[src/rtl/blob_motion_ctrl.sv]
// Per-frame sprite position controller: steps (x, y) by (vx, vy) at the start of
// vertical blanking, bouncing off the screen edges, with a valid/ready reconfiguration port.
module blob_motion_ctrl #(
    parameter int SCREEN_W = 1024,
    parameter int V_ACTIVE = 768,
    parameter int WIDTH    = 110,
    parameter int HEIGHT   = 59,
    parameter int X0       = 0,
    parameter int Y0       = 0,
    parameter int VX0      = 2,
    parameter int VY0      = 1
) (
    input  logic        pixel_clk,
    input  logic        reset_n,
    input  logic [10:0] hcount,
    input  logic [9:0]  vcount,
    input  logic        enable,
    input  logic        cfg_valid,
    output logic        cfg_ready,
    input  logic [3:0]  cfg_vx,
    input  logic [3:0]  cfg_vy,
    input  logic        cfg_load_pos,
    input  logic [10:0] cfg_x,
    input  logic [9:0]  cfg_y,
    output logic [10:0] x,
    output logic [9:0]  y,
    output logic        frame_tick,
    output logic        bounce_x,
    output logic        bounce_y,
    output logic [1:0]  state_dbg
);
    typedef enum logic [1:0] {IDLE, UPD_X, UPD_Y, DONE} state_t;

    localparam logic [10:0] X_LIM   = 11'(SCREEN_W - WIDTH);
    localparam logic [9:0]  Y_LIM   = 10'(V_ACTIVE - HEIGHT);
    localparam logic [9:0]  V_TRIG  = 10'(V_ACTIVE);
    localparam logic [10:0] X_RST   = 11'(X0);
    localparam logic [9:0]  Y_RST   = 10'(Y0);
    localparam logic [3:0]  VX_RST  = 4'(VX0);
    localparam logic [3:0]  VY_RST  = 4'(VY0);

    // cfg: valid/ready handshake; a transfer happens on a rising edge where
    // cfg_valid && cfg_ready, and cfg_ready is high only while the FSM is IDLE.

    state_t      state_q, state_d;
    logic [10:0] x_q, x_d;
    logic [9:0]  y_q, y_d;
    logic [3:0]  vx_q, vx_d;
    logic [3:0]  vy_q, vy_d;
    logic        frame_tick_q, frame_tick_d;
    logic        bounce_x_q, bounce_x_d;
    logic        bounce_y_q, bounce_y_d;
    logic        pend_bx_q, pend_bx_d;
    logic [12:0] nx;
    logic [11:0] ny;

    // -8 has no positive counterpart in 4 bits, so it is folded to -7.
    function automatic logic [3:0] clamp_v(input logic [3:0] v);
        return (v == 4'b1000) ? 4'b1001 : v;
    endfunction

    always_comb begin
        state_d      = state_q;
        x_d          = x_q;
        y_d          = y_q;
        vx_d         = vx_q;
        vy_d         = vy_q;
        pend_bx_d    = pend_bx_q;
        frame_tick_d = 1'b0;
        bounce_x_d   = 1'b0;
        bounce_y_d   = 1'b0;
        nx = {2'b00, x_q} + {{9{vx_q[3]}}, vx_q};
        ny = {2'b00, y_q} + {{8{vy_q[3]}}, vy_q};
        case (state_q)
            IDLE: begin
                pend_bx_d = 1'b0;
                if (cfg_valid) begin
                    vx_d = clamp_v(cfg_vx);
                    vy_d = clamp_v(cfg_vy);
                    if (cfg_load_pos) begin
                        x_d = (cfg_x > X_LIM) ? X_LIM : cfg_x;
                        y_d = (cfg_y > Y_LIM) ? Y_LIM : cfg_y;
                    end
                end
                if (hcount == 11'd0 && vcount == V_TRIG) state_d = UPD_X;
            end
            UPD_X: begin
                if (enable) begin
                    if (nx[12]) begin
                        x_d = 11'd0;
                        vx_d = -vx_q;
                        pend_bx_d = 1'b1;
                    end else if (nx > {2'b00, X_LIM}) begin
                        x_d = X_LIM;
                        vx_d = -vx_q;
                        pend_bx_d = 1'b1;
                    end else begin
                        x_d = nx[10:0];
                    end
                end
                state_d = UPD_Y;
            end
            UPD_Y: begin
                if (enable) begin
                    if (ny[11]) begin
                        y_d = 10'd0;
                        vy_d = -vy_q;
                        bounce_y_d = 1'b1;
                    end else if (ny > {2'b00, Y_LIM}) begin
                        y_d = Y_LIM;
                        vy_d = -vy_q;
                        bounce_y_d = 1'b1;
                    end else begin
                        y_d = ny[9:0];
                    end
                end
                // Both bounce pulses line up with frame_tick in DONE.
                bounce_x_d   = pend_bx_q;
                frame_tick_d = 1'b1;
                state_d      = DONE;
            end
            default: state_d = IDLE;
        endcase
    end

    always_ff @(posedge pixel_clk or negedge reset_n) begin
        if (!reset_n) begin
            state_q      <= IDLE;
            x_q          <= X_RST;
            y_q          <= Y_RST;
            vx_q         <= VX_RST;
            vy_q         <= VY_RST;
            pend_bx_q    <= 1'b0;
            frame_tick_q <= 1'b0;
            bounce_x_q   <= 1'b0;
            bounce_y_q   <= 1'b0;
        end else begin
            state_q      <= state_d;
            x_q          <= x_d;
            y_q          <= y_d;
            vx_q         <= vx_d;
            vy_q         <= vy_d;
            pend_bx_q    <= pend_bx_d;
            frame_tick_q <= frame_tick_d;
            bounce_x_q   <= bounce_x_d;
            bounce_y_q   <= bounce_y_d;
        end
    end

    assign cfg_ready  = (state_q == IDLE);
    assign x          = x_q;
    assign y          = y_q;
    assign frame_tick = frame_tick_q;
    assign bounce_x   = bounce_x_q;
    assign bounce_y   = bounce_y_q;
    assign state_dbg  = state_q;
endmodule

[config.mk]
export PLATFORM = asap7
export DESIGN_NAME = blob_motion_ctrl
export DESIGN_NICKNAME = d
export VERILOG_FILES = /design/src/rtl/blob_motion_ctrl.sv
export SDC_FILE = /design/constraint.sdc
export NUM_CORES = 1
export LEC_CHECK = 0
export ABC_CLOCK_PERIOD_IN_PS = 420
export BUFFER_PORTS_ARGS = -buffer_cell BUFx2_ASAP7_75t_R
export CORE_AREA = 1 1 10.9 11.1
export CORNER = BC
export CTS_CLUSTER_DIAMETER = 25
export DETAILED_ROUTE_END_ITERATION = 8
export DIE_AREA = 0 0 11.9 12.1
export PLACE_DENSITY = 0.74
export SYNTH_ARGS = -nofsm -noshare
export SYNTH_HDL_FRONTEND = slang
export SYNTH_SLANG_ARGS = --single-unit
[constraint.sdc]
# times in ps, capacitances in fF
create_clock -name pixel_clk -period 420 [get_ports pixel_clk]
set_clock_uncertainty 20 [all_clocks]
set_input_delay 63 -clock pixel_clk [delete_from_list [all_inputs] [get_ports pixel_clk]]
set_output_delay 63 -clock pixel_clk [all_outputs]
set_load 0.5 [all_outputs]
==> results of run 1 <==
==> stage by stage <==
stage               setup slack, ps  hold slack, ps  total power, mW  cells   util
global route                   52.7            13.8             1.42    557  0.572
detailed placement             65.7            25.2             1.29    549  0.565
global placement               70.7            25.2             1.29    549  0.565
CTS                            62.8            14.3             1.36    557  0.572
finish                         59.6            15.1             1.37    557  0.572
floorplan                      89.4            17.2             1.19    417      -
==> worst min path at each step <==
stage	endpoint	cells past startpoint	slack (ps)	start
6_report	bounce_y$_DFF_PN0_	2	15	enable
5_1_grt	bounce_y$_DFF_PN0_	2	14	enable
4_1_cts	y[3]$_DFFE_PN0P_	3	14	cfg_y[3]
3_5_place_dp	bounce_x$_DFF_PN0_	2	25	pend_bx_q$_DFFE_PN0P_
3_3_place_gp	bounce_x$_DFF_PN0_	2	25	pend_bx_q$_DFFE_PN0P_
2_1_floorplan	vx_q[1]$_DFFE_PN1P_	0	17	reset_n
==> state kept, by name, summed over array words and instances (netlist names) <==
| register | count |
|---|---|
| frame_tick | 1 |
| bounce_y | 1 |
| y | 10 |
| vy_q | 4 |
| bounce_x | 1 |
| x | 10 |
| pend_bx_q | 1 |
| vx_q | 4 |
| state_dbg | 2 |
==> cells in the mapped netlist (2+ instances only) <==
cell	number	area share
INVx1	51	0.047
AO22x1	5	0.014
AND4x1	8	0.017
AO21x1	27	0.049
AO221x1	5	0.015
OR4x1	10	0.021
XNOR2x2	22	0.074
OAI22x1	3	0.0091
XOR2x2	4	0.013
OR2x2	9	0.016
OR3x1	19	0.035
OAI21x1	6	0.015
BUFx3	2	0.0037
BUFx2	20	0.030
AND3x1	21	0.038
OA21x2	26	0.055
OA22x2	3	0.0091
MAJx2	4	0.011
AOI21x1	15	0.037
AOI22x1	5	0.015
AO222x2	3	0.011
FAx1	2	0.0085
NOR2x1	8	0.015
NOR3x1	4	0.013
AO32x1	5	0.012
BUFx6f	2	0.0061
AND2x2	10	0.018
AOI211x1	3	0.011
OR5x1	5	0.012
OA211x2	8	0.020
NAND3x1	4	0.013
AND5x1	4	0.0098
DFFASRHQNx1	34	0.27
NAND2x1	21	0.038
==> where the power goes <==
group / internal [mW] / total (mW) / switching, mW
combinational: 0.508 / 0.981 / 0.473
clock: 0.0209 / 0.0700 / 0.0491
sequential: 0.200 / 0.315 / 0.115
total: 0.729 / 1.37 / 0.637
==> cell type report <==
class | count | area, µm²
Sequential cell | 34 | 12.9
Tap cell | 74 | 2.16
Multi-Input combinational cell | 273 | 30.7
Fill cell | 575 | 42.0
Tie cell | 35 | 1.53
Clock inverter | 3 | 0.248
Timing Repair Buffer | 82 | 6.01
Clock buffer | 5 | 0.365
Inverter | 51 | 2.23
==> cells by family after synthesis <==
kind of cell,Yosys count
flops,34
other cells,2
compound gates,117
xor+xnor,27
fa+ha+maj,6
simple gates,123
buf+inv,75
==> worst reg2reg max path, stage delays in order, from the launching register on <==
cell         delay (ps)
DFFASRHQNx1          66
OR2x2                26
FAx1                 22
INVx1                12
MAJx2                23
MAJx2                22
XNOR2x2              22
OA211x2              27
OR4x1                27
AO21x1               33
OA211x2              39
OAI22x1              10
==> per-layer routing <==
metal / wire length, µm / track usage / part of all wire
M2: 388 / 0.212 / 0.36
M3: 537 / 0.184 / 0.50
M4: 115 / 0.0273 / 0.11
M5: 38 / 0.0259 / 0.035
M6: 0 / 0 / 0
M7: 0 / 0 / 0
==> flow_summary.yaml, run 1 <==
worst_setup_path:
  startpoint: "vx_q[0]$_DFFE_PN0P_"
  reg2regPathDepth: 11
  critPathSlowestCell: "DFFASRHQNx1"
  cp_num_buf_inv: 1
  crit_fanout: 8
  cp_top_family: "compound AO/OA/AOI/OAI gates"
  critPathKind: "reg2reg"
  setup.worst_path.start_class: "register"
  endpoint: "vx_q[3]$_DFFE_PN0P_"
  cp_slowest_stage_delay_ps: 66
  path_depth: 11
  crit_required_ps: 429
  setup.worst_path.end_class: "register"
  rr_startpoint: "vx_q[0]$_DFFE_PN0P_"
  path_cells: "OR2x2, FAx1, INVx1, MAJx2, MAJx2, XNOR2x2, OA211x2, OR4x1, AO21x1, OA211x2, OAI22x1"
  r2r_setup_slack_ps: 60
  crit_arrival_ps: 369
  r2r-end: "vx_q[3]$_DFFE_PN0P_"
timing:
  drv_slew: 0
  maxSlewHeadroom: 0.617
  setup_tns_ps: 0
  max_freq_mhz: 2770
  rsz0062_at_grt: "false"
  tightest_slew_ps: 123
  final-setup-viol-count: 0
  hold_violations: 0
  layout_min_cycle_time_ps: 360
  min_period_over_period: 0.858
synth:
  syn-cell-area_um2: 47.8
  synth_xor_area_frac: 0.0908
  synth_area_per_cell_um2: 0.125
  seq_area_frac_synth: 0.269
  ys_warn_count: 1
  synth_ff_type: "DFFASRHQNx1"
  async_flop_share: 1.00
  synth-seq-cells: 34
  synth_cell_types: 40
  syn_inst: 384
  synth_compound_area_frac: 0.283
  yosys.area_share.simple: 0.248
  synthAdderAreaFrac: 0.0195
  synth_comb_area_leader: "compound AO/OA/AOI/OAI gates"
floorplanning:
  fp.dieH_um: 12.1
  die_x_um: 11.9
  initial_core_util: 0.487
  pin_count: 82
  coreArea_um2: 98.2
  die_area_um2: 144
  rows: 37
placed_design:
  dpl.hpwl_um: 859
  portBuffers: 80
  gp_congestion: 0.571
  place_area_um2: 55.5
layout:
  final_common_cell: "BUFx2"
  drive_above_1_share: 0.377
  mostFrequentLayoutCells: "BUFx2 (85), INVx1 (51), DFFASRHQNx1 (34), TIEHIx1 (34), AO21x1 (27)"
  antennaDiodeCount: 0
  area_delta_synth_final_pct: 17.3
  finalNetCount: 539
  final_area_um2: 56.1
drt:
  wire_per_inst_um: 1.94
  drt_iter0_drc: 129
  ant_nets: 0
  dr_total_vias: 4006
  drc: 0
  first_pass_iters: 4
  wirelength_um: 1080
  vias_per_cell: 7.19
cts:
  post-cts-setup-buffers: 0
  cts_tree: "done"
  htreeDepth: 2
  cts_max_path_buffers: 2
  cts_resized: 0
  hold_buffers: 0
  clk_pin_slew_ps: 27
  cts_root_buf: "BUFx2"
  cts_sinks: 34
  cts_buffers: 5
  clk_latency_ps: 41
run:
  drv_cap: 0
grt:
  grtUsageTotal: 0.0919
  grt_pass1_vias: 3725
  grt_pass1_wl_um: 1730
  grt_max_degree: 35
  overflow: 0
pwr:
  power_density_nw_per_um2: 24300
  p_leak_nw: 30.3
  peakVddDrop_uv: 6840
hold_path:
  holdCritPathClass: "in2reg"
outcome:
  outcome: "finished clean"
Power figures use the tool's default switching activity.
==> run 2: changes to the inputs <==
Settings changed: CORE_AREA 1 1 10.9 11.1 to 1 1 8.1 15.2, DIE_AREA 0 0 11.9 12.1 to 0 0 9.1 16.2, PLACE_DENSITY 0.74 to 0.73.
==> run 2 against run 1 <==
Via count is 0.27% higher. Die area is 2.4% higher. Cell area is 2.1% higher. Worst setup slack better by 0.27 ps. Clock power is 14% higher. Critical path depth stayed put. Routed wire length is 12% higher. Largest power group unchanged.
==> flow_summary.yaml, run 2 (synthesized netlist as in run 1, its figures left out) <==
outcome:
  outcome: "finished clean"
timing:
  final-setup-viol-count: 0
  max_freq_mhz: 2780
  setup_tns_ps: 0
  maxSlewHeadroom: 0.622
  tightest_slew_ps: 121
  drv_slew: 0
  layout_min_cycle_time_ps: 360
  min_period_over_period: 0.857
  rsz0062_at_grt: "false"
  timing.final.ws_setup_ps: 59.9
  hold_violations: 0
floorplanning:
  die_area_um2: 147
  pin_count: 82
  initial_core_util: 0.482
  rows: 52
  fp.dieH_um: 16.2
  coreArea_um2: 99.3
  die_x_um: 9.10
cts:
  htreeDepth: 2
  cts_resized: 0
  clk_pin_slew_ps: 16
  cts_buffers: 5
  cts_sinks: 34
  post-cts-setup-buffers: 0
  cts_tree: "done"
  clk_latency_ps: 43
  cts_root_buf: "BUFx4"
  hold_buffers: 0
  cts_max_path_buffers: 2
grt:
  grtUsageTotal: 0.104
  grt_pass1_vias: 4035
  overflow: 0
  grt_max_degree: 35
  grt_pass1_wl_um: 1900
placed_design:
  portBuffers: 80
  place_ws_ps: 64.5
  dpl.hpwl_um: 996
  gp_congestion: 0.622
drt:
  wl_m3_um: 707
  ant_nets: 0
  drt_iter0_drc: 79
  dr_total_vias: 4017
  wl_m4_um: 91
  first_pass_iters: 4
  vias_per_cell: 6.82
  drc: 0
  wirelength_um: 1210
  top_layer: "M5"
  m2Wirelength_um: 328
  wire_per_inst_um: 2.05
layout:
  multi_input_area_um2: 30.7
  drive_above_1_share: 0.379
  mostFrequentLayoutCells: "BUFx2 (82), INVx1 (51), DFFASRHQNx1 (34), TIEHIx1 (34), AO21x1 (27)"
  antennaDiodeCount: 0
  finalNetCount: 541
  regArea_um2: 12.9
  final_common_cell: "BUFx2"
  nFillCells: 554
  area_delta_synth_final_pct: 19.8
worst_setup_path:
  crit_fanout: 8
  r2r_setup_slack_ps: 60
  startpoint: "vx_q[0]$_DFFE_PN0P_"
  setup.worst_path.start_class: "register"
  critPathKind: "reg2reg"
  crit_arrival_ps: 367
  setup.worst_path.end_class: "register"
  rr_startpoint: "vx_q[0]$_DFFE_PN0P_"
  crit_required_ps: 427
pwr:
  power_switching_uw: 650
  pwr-share-seq: 0.219
  p_int_uw: 749
  peakVddDrop_uv: 4640
  power_density_nw_per_um2: 24400
  swShare: 0.465
  p_leak_nw: 30.6
  combPwrFrac: 0.724
  p_total_mw: 1.40
  p_clk_frac: 0.057
run:
  drv_cap: 0
hold_path:
  holdCritPathClass: "in2reg"
  hp-start: "cfg_y[3]"
[run 2: changes by cell type in the layout (fill, tap and decap cells not counted)]
cell   change
INVx5      -1
BUFx3      +2
INVx3      -1
BUFx4      +5
BUFx2      -3
[run 2: routing by layer]
layer	up-vias	track usage
M4	65	0.0273
M6	0	0
M3	240	0.251
M1	1529	-
M5	0	0.0492
M7	-	0
M2	2183	0.166
[run 2: area by class of cell]
class / count / area share
Timing Repair Buffer: 84 / 0.108
Inverter: 51 / 0.0389
Clock inverter: 1 / 0.00127
Sequential cell: 34 / 0.225
Tap cell: 104 / 0.0529
Multi-Input combinational cell: 273 / 0.536
Clock buffer: 7 / 0.0115
Tie cell: 35 / 0.0267
[run 2: power groups by stage]
stage	combinational, mW	sequential (mW)	clock (mW)
after floorplan	0.939	0.249	0
after global placement	1.00	0.307	0
after detailed placement	1.00	0.308	0
after CTS	1.01	0.305	0.0806
after global routing	1.05	0.312	0.0844
final	1.01	0.306	0.0800
[run 2: metrics by stage]
stage	area [µm²]	util	hold slack, ps	std cells
floorplan	49.3	-	17.2	417
global placement	56.6	0.570	24.2	581
detailed placement	56.6	0.570	24.3	581
CTS	57.3	0.577	14.4	589
global route	57.3	0.577	14.5	589
finish	57.3	0.577	15.6	589
[run 2: path summary, 6_finish.rpt]
kind                                       end  cells past startpoint
setup / recovery           vx_q[3]$_DFFE_PN0P_                     11
hold / removal                y[3]$_DFFE_PN0P_                      3
setup reg to reg           vx_q[3]$_DFFE_PN0P_                     11
hold reg to reg             bounce_x$_DFF_PN0_                      2
max in group asynchronous  vx_q[1]$_DFFE_PN1P_                      1
min in group asynchronous     y[6]$_DFFE_PN0P_                      1
[run 2: critical path: stages (launching register included)]
cell,delay (ps)
DFFASRHQNx1,64
OR2x2,26
FAx1,21
INVx1,13
MAJx2,23
MAJx2,22
XNOR2x2,22
OA211x2,26
OR4x1,27
AO21x1,32
OA211x2,37
OAI22x1,10
==> run 3: changes to the inputs <==
Settings changed: ABC_CLOCK_PERIOD_IN_PS 420 to 444, CTS_CLUSTER_DIAMETER 25 to not set.
Clock period 420 ps to 444 ps, I/O delays scaled along.
==> run 3 against run 2 <==
Cell count down 0.68%. Largest cell class unchanged. Power fell by 5.4%. Routed wire length grew 2.1%. Die area is the same. Worst setup slack improved by 17 ps. Register-to-register slack gained 17 ps. First-iteration DRC count down 49%. Count of clock-buffer cells in the layout shrank 1. Clock power shrank 3.4%. Global-route usage rose by 0.18 points.
==> flow_summary.yaml, run 3 (synthesized netlist as in run 1, its figures left out) <==
layout:
  area_delta_synth_final_pct: 19.3
  mostFrequentLayoutCells: "BUFx2 (80), INVx1 (51), DFFASRHQNx1 (34), TIEHIx1 (34), AO21x1 (27)"
  drive_above_1_share: 0.374
  finalNetCount: 539
  final_common_cell: "BUFx2"
  antennaDiodeCount: 0
drt:
  ant_nets: 0
  drt_iter0_drc: 40
  wirelength_um: 1240
  drc: 0
  wire_per_inst_um: 2.11
  dr_total_vias: 4032
  first_pass_iters: 4
  vias_per_cell: 6.89
timing:
  hold_violations: 0
  min_period_over_period: 0.827
  whs_ps: 19.9
  timing.final.ws_setup_ps: 76.7
  rsz0062_at_grt: "false"
  tightest_slew_ps: 123
  maxSlewHeadroom: 0.616
  setup_tns_ps: 0
  max_freq_mhz: 2720
  drv_slew: 0
  final-setup-viol-count: 0
  layout_min_cycle_time_ps: 367
pwr:
  pwr-share-seq: 0.228
  power_switching_uw: 615
  p_leak_nw: 30.4
  combPwrFrac: 0.713
  power_density_nw_per_um2: 23200
  swShare: 0.465
  p_clk_frac: 0.058
  p_int_uw: 708
  peakVddDrop_uv: 4480
grt:
  grt_pass1_wl_um: 1910
  overflow: 0
  grtUsageTotal: 0.105
  grt_max_degree: 35
  grt_pass1_vias: 3906
placed_design:
  portBuffers: 80
  dpl.hpwl_um: 1010
  place_ws_ps: 86.0
  gp_congestion: 0.601
cts:
  cts_buffers: 5
  hold_buffers: 0
  cts_max_path_buffers: 2
  post-cts-setup-buffers: 0
  clk_pin_slew_ps: 18
  cts_root_buf: "BUFx4"
  cts_resized: 0
  htreeDepth: 2
  clk_latency_ps: 43
  cts_sinks: 34
  cts_tree: "done"
worst_setup_path:
  setup.worst_path.end_class: "register"
  critPathKind: "reg2reg"
  critPathSlowestCell: "DFFASRHQNx1"
  cp_num_buf_inv: 1
  r2r_setup_slack_ps: 77
  r2r-end: "vx_q[3]$_DFFE_PN0P_"
  cp_slowest_stage_delay_ps: 65
  crit_required_ps: 451
  crit_arrival_ps: 374
  reg2regPathDepth: 11
  rr_startpoint: "vx_q[0]$_DFFE_PN0P_"
  path_cells: "OR2x2, FAx1, INVx1, MAJx2, MAJx2, XNOR2x2, OA211x2, OR4x1, AO21x1, OA211x2, OAI22x1"
  cp_top_family: "compound AO/OA/AOI/OAI gates"
  crit_fanout: 8
  setup.worst_path.start_class: "register"
floorplanning:
  die_x_um: 9.10
  rows: 52
  die_area_um2: 147
  coreArea_um2: 99.3
  fp.dieH_um: 16.2
  initial_core_util: 0.482
  pin_count: 82
outcome:
  outcome: "finished clean"
hold_path:
  holdCritPathClass: "in2reg"
  min_to: "y[4]$_DFFE_PN0P_"
  min_path_cells: 2
  hp-start: "cfg_y[4]"
run:
  drv_cap: 0
[run 3: power groups by stage]
stage	clock network, mW	registers (mW)	logic [mW]
final	0.0773	0.302	0.944
after global routing	0.0817	0.307	0.978
after CTS	0.0784	0.301	0.938
after detailed placement	0	0.304	0.936
after global placement	0	0.302	0.930
after floorplan	0	0.236	0.888
[run 3: how the worst max path moves through the flow]
stage / startpoint / end / slack (ps) / depth (start not counted)
after detailed placement: vx_q[0]$_DFFE_PN0P_ / vx_q[3]$_DFFE_PN0P_ / 86 / 11
final: vx_q[0]$_DFFE_PN0P_ / vx_q[3]$_DFFE_PN0P_ / 77 / 11
after floorplan: vx_q[0]$_DFFE_PN0P_ / vx_q[3]$_DFFE_PN0P_ / 113 / 12
after global placement: vx_q[0]$_DFFE_PN0P_ / vx_q[3]$_DFFE_PN0P_ / 92 / 11
after CTS: vx_q[0]$_DFFE_PN0P_ / vx_q[3]$_DFFE_PN0P_ / 82 / 11
after global routing: vx_q[0]$_DFFE_PN0P_ / vx_q[3]$_DFFE_PN0P_ / 69 / 11
[run 3: area by class of cell]
class / instances / area, µm²
clock buffers: 6 / 0.685
fillers: 579 / 42.2
inverters: 51 / 2.23
multi-input cells: 273 / 30.7
flip-flops and latches: 34 / 12.9
well taps: 104 / 3.03
tie cells: 35 / 1.53
repair buffers: 82 / 6.01
[run 3: routing by layer]
metal | part of all wire | routed length [µm] | global-route usage
M7 | 0 | 0 | 0
M6 | 0 | 0 | 0
M5 | 0.060 | 74 | 0.0439
M4 | 0.074 | 91 | 0.0247
M3 | 0.60 | 736 | 0.262
M2 | 0.27 | 333 | 0.169
[run 3: through the flow]
| stage | power [mW] | cell area (µm²) | utilization | std cells |
|---|---|---|---|---|
| 6_report | 1.32 | 57.1 | 0.575 | 585 |
| 2_1_floorplan | 1.12 | 49.3 | - | 417 |
| 3_3_place_gp | 1.23 | 56.4 | 0.568 | 579 |
| 5_1_grt | 1.37 | 57.1 | 0.575 | 585 |
| 3_5_place_dp | 1.24 | 56.4 | 0.568 | 579 |
| 4_1_cts | 1.32 | 57.1 | 0.575 | 585 |
